<file path="config.mk">
export PLATFORM = ihp-sg13g2
export DESIGN_NAME = trans_dispatcher_flat
export DESIGN_NICKNAME = d
export VERILOG_FILES = /design/src/rtl/trans_pkg.sv /design/src/rtl/trans_dispatcher_if.sv /design/src/rtl/trans_fifo.sv /design/src/rtl/trans_dispatcher.sv /design/src/flat_wrapper.sv
export SDC_FILE = /design/constraint.sdc
export NUM_CORES = 2
export LEC_CHECK = 0
export BUFFER_PORTS_ARGS = -buffer_cell sg13g2_buf_4
export CAP_MARGIN = 20
export CELL_PAD_IN_SITES_DETAIL_PLACEMENT = 2
export CELL_PAD_IN_SITES_GLOBAL_PLACEMENT = 2
export CORE_AREA = 18 18 894 897
export DETAILED_ROUTE_END_ITERATION = 10
export DIE_AREA = 0 0 912 915
export PLACE_DENSITY_LB_ADDON = 0.1
export REMOVE_ABC_BUFFERS = 1
export SYNTH_ARGS = -nofsm -noshare
export SYNTH_HDL_FRONTEND = slang
export SYNTH_SLANG_ARGS = --single-unit
</file>
<file path="constraint.sdc">
create_clock -name clk -period 2 [get_ports clk]
set_clock_uncertainty 0.15 [all_clocks]
set_input_delay 0.4 -clock clk [delete_from_list [all_inputs] [get_ports clk]]
set_output_delay 0.4 -clock clk [all_outputs]
set_load 0.01 [all_outputs]
</file>
<file path="src/rtl/trans_pkg.sv">
// Shared definitions for the transaction dispatcher and the validator it feeds.
package trans_pkg;

    localparam int TRANS_W         = 128;
    localparam int BIT_BLOCK_START = 9;

    typedef logic [TRANS_W-1:0] trans_t;

    typedef enum logic [1:0] {
        IDLE  = 2'd0,
        OFFER = 2'd1,
        HOLD  = 2'd2,
        WAIT  = 2'd3
    } disp_state_t;

endpackage

</file>
<file path="src/rtl/trans_dispatcher_if.sv">
// Requester-side and validator-side signals of the dispatcher, grouped as one bus.
interface trans_dispatcher_if
    import trans_pkg::*;
#(
    parameter int N_REQ = 4
);
    trans_t [N_REQ-1:0] req_data_i;
    logic   [N_REQ-1:0] req_valid_i;
    logic   [N_REQ-1:0] req_ready_o;
    trans_t             dn_data_o;
    logic               dn_valid_o;
    logic               dn_ready_i;
    logic               acc_valid_i;

    // Requester push: req_valid_i[k] && req_ready_o[k] at a rising edge.
    // Downstream transfer: dn_valid_o && dn_ready_i at a rising edge;
    // dn_data_o is held stable while dn_valid_o is high.
    modport slave (
        input  req_data_i, req_valid_i, dn_ready_i, acc_valid_i,
        output req_ready_o, dn_data_o, dn_valid_o
    );

    modport master (
        output req_data_i, req_valid_i, dn_ready_i, acc_valid_i,
        input  req_ready_o, dn_data_o, dn_valid_o
    );
endinterface

</file>
<file path="src/rtl/trans_fifo.sv">
// Show-ahead FIFO; pointers carry an extra wrap bit so full and empty are distinct.
module trans_fifo #(
    parameter int W     = 128,
    parameter int DEPTH = 4
) (
    input  logic         clk,
    input  logic         rst_n,
    input  logic         push,
    input  logic         pop,
    input  logic [W-1:0] wdata,
    output logic [W-1:0] rdata,
    output logic         full,
    output logic         empty
);
    localparam int AW = $clog2(DEPTH);

    logic [AW:0]  wr_q, wr_d, rd_q, rd_d;
    logic [W-1:0] mem_q [DEPTH];
    logic         do_push, do_pop;

    assign empty   = (wr_q == rd_q);
    assign full    = (wr_q[AW] != rd_q[AW]) && (wr_q[AW-1:0] == rd_q[AW-1:0]);
    assign rdata   = mem_q[rd_q[AW-1:0]];
    assign do_push = push && !full;
    assign do_pop  = pop && !empty;
    assign wr_d    = wr_q + {{AW{1'b0}}, do_push};
    assign rd_d    = rd_q + {{AW{1'b0}}, do_pop};

    always_ff @(posedge clk or negedge rst_n) begin
        if (!rst_n) begin
            wr_q <= '0;
            rd_q <= '0;
        end else begin
            wr_q <= wr_d;
            rd_q <= rd_d;
        end
    end

    // Storage needs no reset; it is only read while the FIFO is non-empty.
    always_ff @(posedge clk) begin
        if (do_push) mem_q[wr_q[AW-1:0]] <= wdata;
    end
endmodule

</file>
<file path="src/rtl/trans_dispatcher.sv">
// Round-robin scheduler feeding one transaction at a time into the validator,
// with saturating issued/accepted counters.
module trans_dispatcher
    import trans_pkg::*;
#(
    parameter int N_REQ      = 4,
    parameter int FIFO_DEPTH = 4,
    parameter int CNT_W      = 32
) (
    input  logic               clk,
    input  logic               rst_n,
    trans_dispatcher_if.slave  bus,
    output logic [CNT_W-1:0]   cnt_issued_o,
    output logic [CNT_W-1:0]   cnt_accepted_o,
    output logic [1:0]         state_o
);
    localparam int GW = (N_REQ > 1) ? $clog2(N_REQ) : 1;

    localparam logic [1:0] S_IDLE  = IDLE;
    localparam logic [1:0] S_OFFER = OFFER;
    localparam logic [1:0] S_HOLD  = HOLD;
    localparam logic [1:0] S_WAIT  = WAIT;

    logic [1:0]       state_q, state_d;
    logic [GW-1:0]    last_grant_q, last_grant_d;
    trans_t           dn_data_q, dn_data_d;
    logic [CNT_W-1:0] issued_q, issued_d, accepted_q, accepted_d;

    logic [N_REQ-1:0] push, pop, full, empty;
    trans_t           fifo_rdata [N_REQ];
    logic             gnt_found;
    logic [GW-1:0]    gnt_idx;

    assign push            = bus.req_valid_i & ~full;
    assign bus.req_ready_o = ~full;
    assign bus.dn_valid_o  = (state_q == S_OFFER);
    assign bus.dn_data_o   = dn_data_q;
    assign cnt_issued_o    = issued_q;
    assign cnt_accepted_o  = accepted_q;
    assign state_o         = state_q;

    for (genvar k = 0; k < N_REQ; k++) begin : g_fifo
        trans_fifo #(.W(TRANS_W), .DEPTH(FIFO_DEPTH)) u_fifo (
            .clk   (clk),
            .rst_n (rst_n),
            .push  (push[k]),
            .pop   (pop[k]),
            .wdata (bus.req_data_i[k]),
            .rdata (fifo_rdata[k]),
            .full  (full[k]),
            .empty (empty[k])
        );
    end

    // Search upward from the port after last_grant, wrapping, first non-empty wins.
    always_comb begin
        gnt_found = 1'b0;
        gnt_idx   = '0;
        for (int i = 1; i <= N_REQ; i++) begin
            if (!gnt_found && !empty[(int'(last_grant_q) + i) % N_REQ]) begin
                gnt_found = 1'b1;
                gnt_idx   = GW'((int'(last_grant_q) + i) % N_REQ);
            end
        end
    end

    always_comb begin
        pop = '0;
        if (state_q == S_IDLE && gnt_found) pop[gnt_idx] = 1'b1;
    end

    always_comb begin
        state_d      = state_q;
        last_grant_d = last_grant_q;
        dn_data_d    = dn_data_q;
        issued_d     = issued_q;
        case (state_q)
            S_IDLE: begin
                if (gnt_found) begin
                    dn_data_d    = fifo_rdata[gnt_idx];
                    last_grant_d = gnt_idx;
                    state_d      = S_OFFER;
                end
            end
            S_OFFER: begin
                if (bus.dn_ready_i) begin
                    state_d = S_HOLD;
                    if (issued_q != '1) issued_d = issued_q + 1'b1;
                end
            end
            // One dead cycle so the validator can drop its idle indication.
            S_HOLD:  state_d = S_WAIT;
            S_WAIT:  if (bus.dn_ready_i) state_d = S_IDLE;
            default: state_d = S_IDLE;
        endcase
        accepted_d = (bus.acc_valid_i && accepted_q != '1) ? accepted_q + 1'b1 : accepted_q;
    end

    always_ff @(posedge clk or negedge rst_n) begin
        if (!rst_n) begin
            state_q      <= S_IDLE;
            last_grant_q <= GW'(N_REQ - 1);
            dn_data_q    <= '0;
            issued_q     <= '0;
            accepted_q   <= '0;
        end else begin
            state_q      <= state_d;
            last_grant_q <= last_grant_d;
            dn_data_q    <= dn_data_d;
            issued_q     <= issued_d;
            accepted_q   <= accepted_d;
        end
    end
endmodule

</file>
<file path="src/flat_wrapper.sv">
// flat-port wrapper written by rule: the top's interface ports become plain ports
module trans_dispatcher_flat import trans_pkg::*;
#(
    parameter int N_REQ      = 4,
    parameter int FIFO_DEPTH = 4,
    parameter int CNT_W      = 32
)
  (clk, rst_n, cnt_issued_o, cnt_accepted_o, state_o, bus_req_data_i, bus_req_valid_i, bus_dn_ready_i, bus_acc_valid_i, bus_req_ready_o, bus_dn_data_o, bus_dn_valid_o);
  trans_dispatcher_if #(.N_REQ(N_REQ)) bus_i ();
  input  logic clk;
  input  logic rst_n;
  output logic [CNT_W-1:0] cnt_issued_o;
  output logic [CNT_W-1:0] cnt_accepted_o;
  output logic [1:0] state_o;
  input wire logic [$bits(bus_i.req_data_i)-1:0] bus_req_data_i;
  input wire logic [$bits(bus_i.req_valid_i)-1:0] bus_req_valid_i;
  input wire logic [$bits(bus_i.dn_ready_i)-1:0] bus_dn_ready_i;
  input wire logic [$bits(bus_i.acc_valid_i)-1:0] bus_acc_valid_i;
  output wire logic [$bits(bus_i.req_ready_o)-1:0] bus_req_ready_o;
  output wire logic [$bits(bus_i.dn_data_o)-1:0] bus_dn_data_o;
  output wire logic [$bits(bus_i.dn_valid_o)-1:0] bus_dn_valid_o;
  assign bus_i.req_data_i = bus_req_data_i;
  assign bus_i.req_valid_i = bus_req_valid_i;
  assign bus_i.dn_ready_i = bus_dn_ready_i;
  assign bus_i.acc_valid_i = bus_acc_valid_i;
  assign bus_req_ready_o = bus_i.req_ready_o;
  assign bus_dn_data_o = bus_i.dn_data_o;
  assign bus_dn_valid_o = bus_i.dn_valid_o;
  trans_dispatcher #(.N_REQ(N_REQ), .FIFO_DEPTH(FIFO_DEPTH), .CNT_W(CNT_W)) u_core (.clk(clk), .rst_n(rst_n), .bus(bus_i), .cnt_issued_o(cnt_issued_o), .cnt_accepted_o(cnt_accepted_o), .state_o(state_o));
endmodule
</file>
==> results.txt <==
The via count of the first global-routing pass came out at around 73,000. The global routing usage summed across all routing layers is 7.88%. The cell sitting at the root of the clock tree is a sg13g2_buf_16. The first global-routing pass estimated 723,000 um of wire. The sequential cell area in the final layout came out at roughly 110,000 um^2. The run finished, with violations left. The count of maximum capacitance violations is 0. The placement-stage cell area is around 220,000 um^2. The clock period minus final worst setup slack is a little under 2000 ps. STA puts the critical path data required time at 2220 ps. The sequential element share of the synthesized area came out at between 50% and 60%. The simple-gate share of the synthesized area came out at between 1.5 and 2%. The hold-critical path endpoint is u_core.bus.dn_data_o[124]. The overall power after layout is about 220 mW.

For this configuration, the core starts out at a cell density of approximately a quarter. The number of H-tree branching levels came out at 6. The worst setup path is captured at a register. The average size of a mapped cell is 27.8 um^2. In this run the critical register-to-register path is launched from u_core.g_fifo[0].u_fifo.rd_q[0].

The pin count of the biggest net entering global routing came out at 17. The I/O pin total is 719. The detailed-placement wirelength estimate came out at 417,000 um. The number of port buffers is approximately 720. The synthesized area came out at approximately 190,000 um^2.

The antenna violation net count after detailed routing came out at 0. The cell accounting for the most synthesized area is sg13g2_dfrbpq_1. In this run, the number of DRC markers left after iteration 0 of detailed routing was ~2,000.

The analysis attributes to cell leakage a power of roughly 34,000 nW. The share of the clock period used by the worst path came out at between 90% and 100%. The final reports fail on fanout limit.

The post-layout worst setup margin came out at 27.5 ps. The growth of design area from synthesis to finish is 30.9%. Setup violations remaining at the end of the flow were counted as 0.

The placement-stage worst setup slack is -425 ps. TritonCTS built the clock tree. The synthesized netlist devotes less than 1% of its cell area to XOR and XNOR gates. The worst register-to-register path ends at u_core.bus.dn_data_o[105]. The transition at the pin with the smallest max-transition slack came out at approximately 470 ps. The number of flip-flops and latches in the synthesized netlist is between 2,000 and 2,500. The final estimated routing congestion in global placement is 0.486. The number of vias after detailed routing is between 60,000 and 70,000. The average wire per cell in the routed design came out at 49.4 um. The cell area after layout came out at between 200,000 and 300,000 um^2. The accumulated negative setup slack came out at 0 ps. The post-detailed-route DRC marker count came out at 0. Counting distinct cell types in the post-synthesis netlist gives 38.

The layout net count is between 10,000 and 15,000. Multiplexer cells account for a little under a third of the synthesized area. The maximum clock insertion buffer count came out at 4.

The CTS clock-pin slew for the worst setup and hold paths came out at approximately 30 ps. The core region is about 770,000 um^2. The post-synthesis compound-gate area fraction came out at 2.10%. The dominant combinational cell family by area after synthesis is multiplexers. The detailed-router iteration count before antenna repair is 5. The number of core rows came out at 232. Data on the critical path arrives at its endpoint at 2200 ps.

The tapcell count is 0. Summing all multi-input logic gate instances after layout gives slightly below 70,000 um^2. The clock sink count is 2,268.

The classification of the worst-slack hold path is register to register. The setup path with the least slack is of type register to register. The max-slew violation total from the final report came out at 0. In this run the worst path has a maximum fanout of 8. The ratio of total power to cell area is just under 900 nW/um^2. The final-report hold violation count came out at 0. The most used flip-flop cell after synthesis is sg13g2_dfrbpq_1. The number of max-fanout violations in the final report was 4. The die area is 834,000 um^2.

Measured along the y axis, the die boundary spans roughly 920 um. Summed over all layers, the routed wires come to 527,000 um. Clock tree synthesis inserted a total of approximately 350 buffers. The startpoint identified for the worst hold timing path is u_core.bus.dn_data_o[124]. The worst voltage drop across the vdd grid is roughly 28 mV. Using the TritonRoute via totals, the vias-per-cell ratio works out to around 6. Synthesis handed over a netlist of 6,874 instances. Counting cells, the worst reg-to-reg path comes to 16. The startpoint class of the critical path is a register.

The clock insertion delay at the later pin of the skew report is between 500 and 600 ps. Setup repair after global routing could not meet its margin everywhere. The most common cell in the synthesized netlist is sg13g2_dfrbpq_1.

The global route total overflow came out at 0. The number of antenna violations at the first check in global routing was 95. The maximum clock rate is 0.507 GHz. The portion of synthesized cell area occupied by the leading cell type came out at about three fifths. Yosys attributes the largest share of cell area to sg13g2_dfrbpq_1 (58%), sg13g2_mux2_1 (20%), sg13g2_mux4_1 (10%).

From left edge to right edge, the die measures between 900 and 1000 um. The reg-to-reg setup timing slack is between 20 and 30 ps. In the synthesized netlist, the cells that appear most often are sg13g2_dfrbpq_1 (2,268), sg13g2_mux2_1 (2,131), sg13g2_buf_1 (638). Cells with a size suffix above 1 make up 18.6% of the layout. The worst-case headroom to the max-slew limit came out at around 80%. The count of warnings emitted by yosys came out at 1. The number of fill cells in the layout came out at slightly below 50,000. The worst hold path passes through 2 cells.
## metrics by stage
step	util (%)	hold slack, ps	std cells
6_report	32.6	143	10700
5_1_grt	32.6	12.2	10700
4_1_cts	32.1	0.438	10600
3_5_place_dp	28.5	138	9625
3_3_place_gp	28.5	132	9625
2_1_floorplan	-	118	7875
## worst max-delay path: stages (launching register included)
cell and delay [ps]:
sg13g2_dfrbpq_2 190, sg13g2_xor2_1 130, sg13g2_buf_2 110, sg13g2_nor2_2 80, sg13g2_buf_1 80, sg13g2_buf_1 70, sg13g2_a221oi_1 60, sg13g2_or3_2 200
sg13g2_nor2_2 110, sg13g2_buf_1 90, sg13g2_buf_2 90, sg13g2_buf_16 90, sg13g2_buf_1 90, sg13g2_buf_8 90, sg13g2_buf_8 80, sg13g2_a22oi_1 70
sg13g2_o21ai_1 50
## flip-flops by register name (all words and copies together), names as in the netlist
name	cells
u_core.bus.dn_data_o	128
u_core.cnt_accepted_o	32
u_core.cnt_issued_o	32
u_core.g_fifo.u_fifo.mem_q	2048
u_core.g_fifo.u_fifo.rd_q	12
u_core.g_fifo.u_fifo.wr_q	12
u_core.last_grant_q	2
u_core.state_o	2
## cell usage in the layout, fill, tap and decap left out, drive strengths merged, types with 6 or more instances in the layout
| cell | n |
|---|---|
| dlygate4sd3 | 539 |
| and3 | 6 |
| antennanp | 7 |
| mux2 | 2131 |
| buf | 2240 |
| a22oi | 77 |
| xnor2 | 59 |
| nor3 | 17 |
| and2 | 89 |
| a221oi | 53 |
| nand4 | 10 |
| xor2 | 39 |
| inv | 12 |
| nand2 | 48 |
| a21oi | 84 |
| o21ai | 180 |
| nand2b | 99 |
| mux4 | 512 |
| nand3 | 34 |
| nor2 | 79 |
| tiehi | 2048 |
| dfrbpq | 2268 |
| nor4 | 7 |
## cell families (layout without fill, tap and decap cells)
kind of cell / count (synthesis) / after routing
AOI/OAI and AO/OA: 395 / 395
xor gates and xnor gates: 98 / 98
buffers and inverters: 1056 / 2791
DFF: 2268 / 2268
muxes: 2643 / 2643
other: 1 / 2055
and+or+nand+nor: 413 / 413
## power breakdown
part / internal, mW / total [mW] / switching, mW
registers: 92.4 / 101 / 8.14
clock network: 28.2 / 43.5 / 15.3
logic: 47.5 / 78.7 / 31.2
total: 168 / 223 / 54.6
## metal layers
metal | share of wire (%) | wire length [um] | GRT usage (%) | vias to the layer above
Metal1 | - | - | - | 32600
Metal2 | 52 | 274000 | 18.0 | 29200
Metal3 | 47 | 250000 | 13.8 | 342
Metal4 | 0.41 | 2170 | 0.0125 | 102
Metal5 | 0.14 | 734 | 0 | -
## final cells by class
cell class,count,area share (%)
antenna,7,0.0152
clock buffer,389,7.05
clock inverter,2,0.00580
inverter,10,0.0239
multi-input combinational,3549,27.0
sequential,2268,44.4
tie,2048,5.94
timing repair buffer,2390,15.5
## how the worst max path moves through the flow
stage                                         start                               to  slack, ps  cells past startpoint
global placement    u_core.g_fifo[1].u_fifo.rd_q[2]  u_core.g_fifo[2].u_fifo.rd_q[0]       -440                     11
CTS                 u_core.g_fifo[0].u_fifo.wr_q[1]               bus_req_ready_o[0]       -120                      6
floorplan           u_core.g_fifo[3].u_fifo.rd_q[0]  u_core.g_fifo[1].u_fifo.rd_q[1]     -15830                      7
global route        u_core.g_fifo[3].u_fifo.wr_q[1]         u_core.bus.dn_data_o[72]       -180                     14
detailed placement  u_core.g_fifo[3].u_fifo.wr_q[0]  u_core.g_fifo[2].u_fifo.rd_q[0]       -430                     10
finish              u_core.g_fifo[0].u_fifo.rd_q[0]        u_core.bus.dn_data_o[105]         30                     16
## what timing repair did
item                                     CTS  global route
endpoints found under the setup margin   475           830
hold endpoints to repair                2123             0
setup buffers                             40            72
pin swaps                                 37            68
hold buffers                             539             0
resized for setup                        114           281
(Power assumes the default switching activity.)
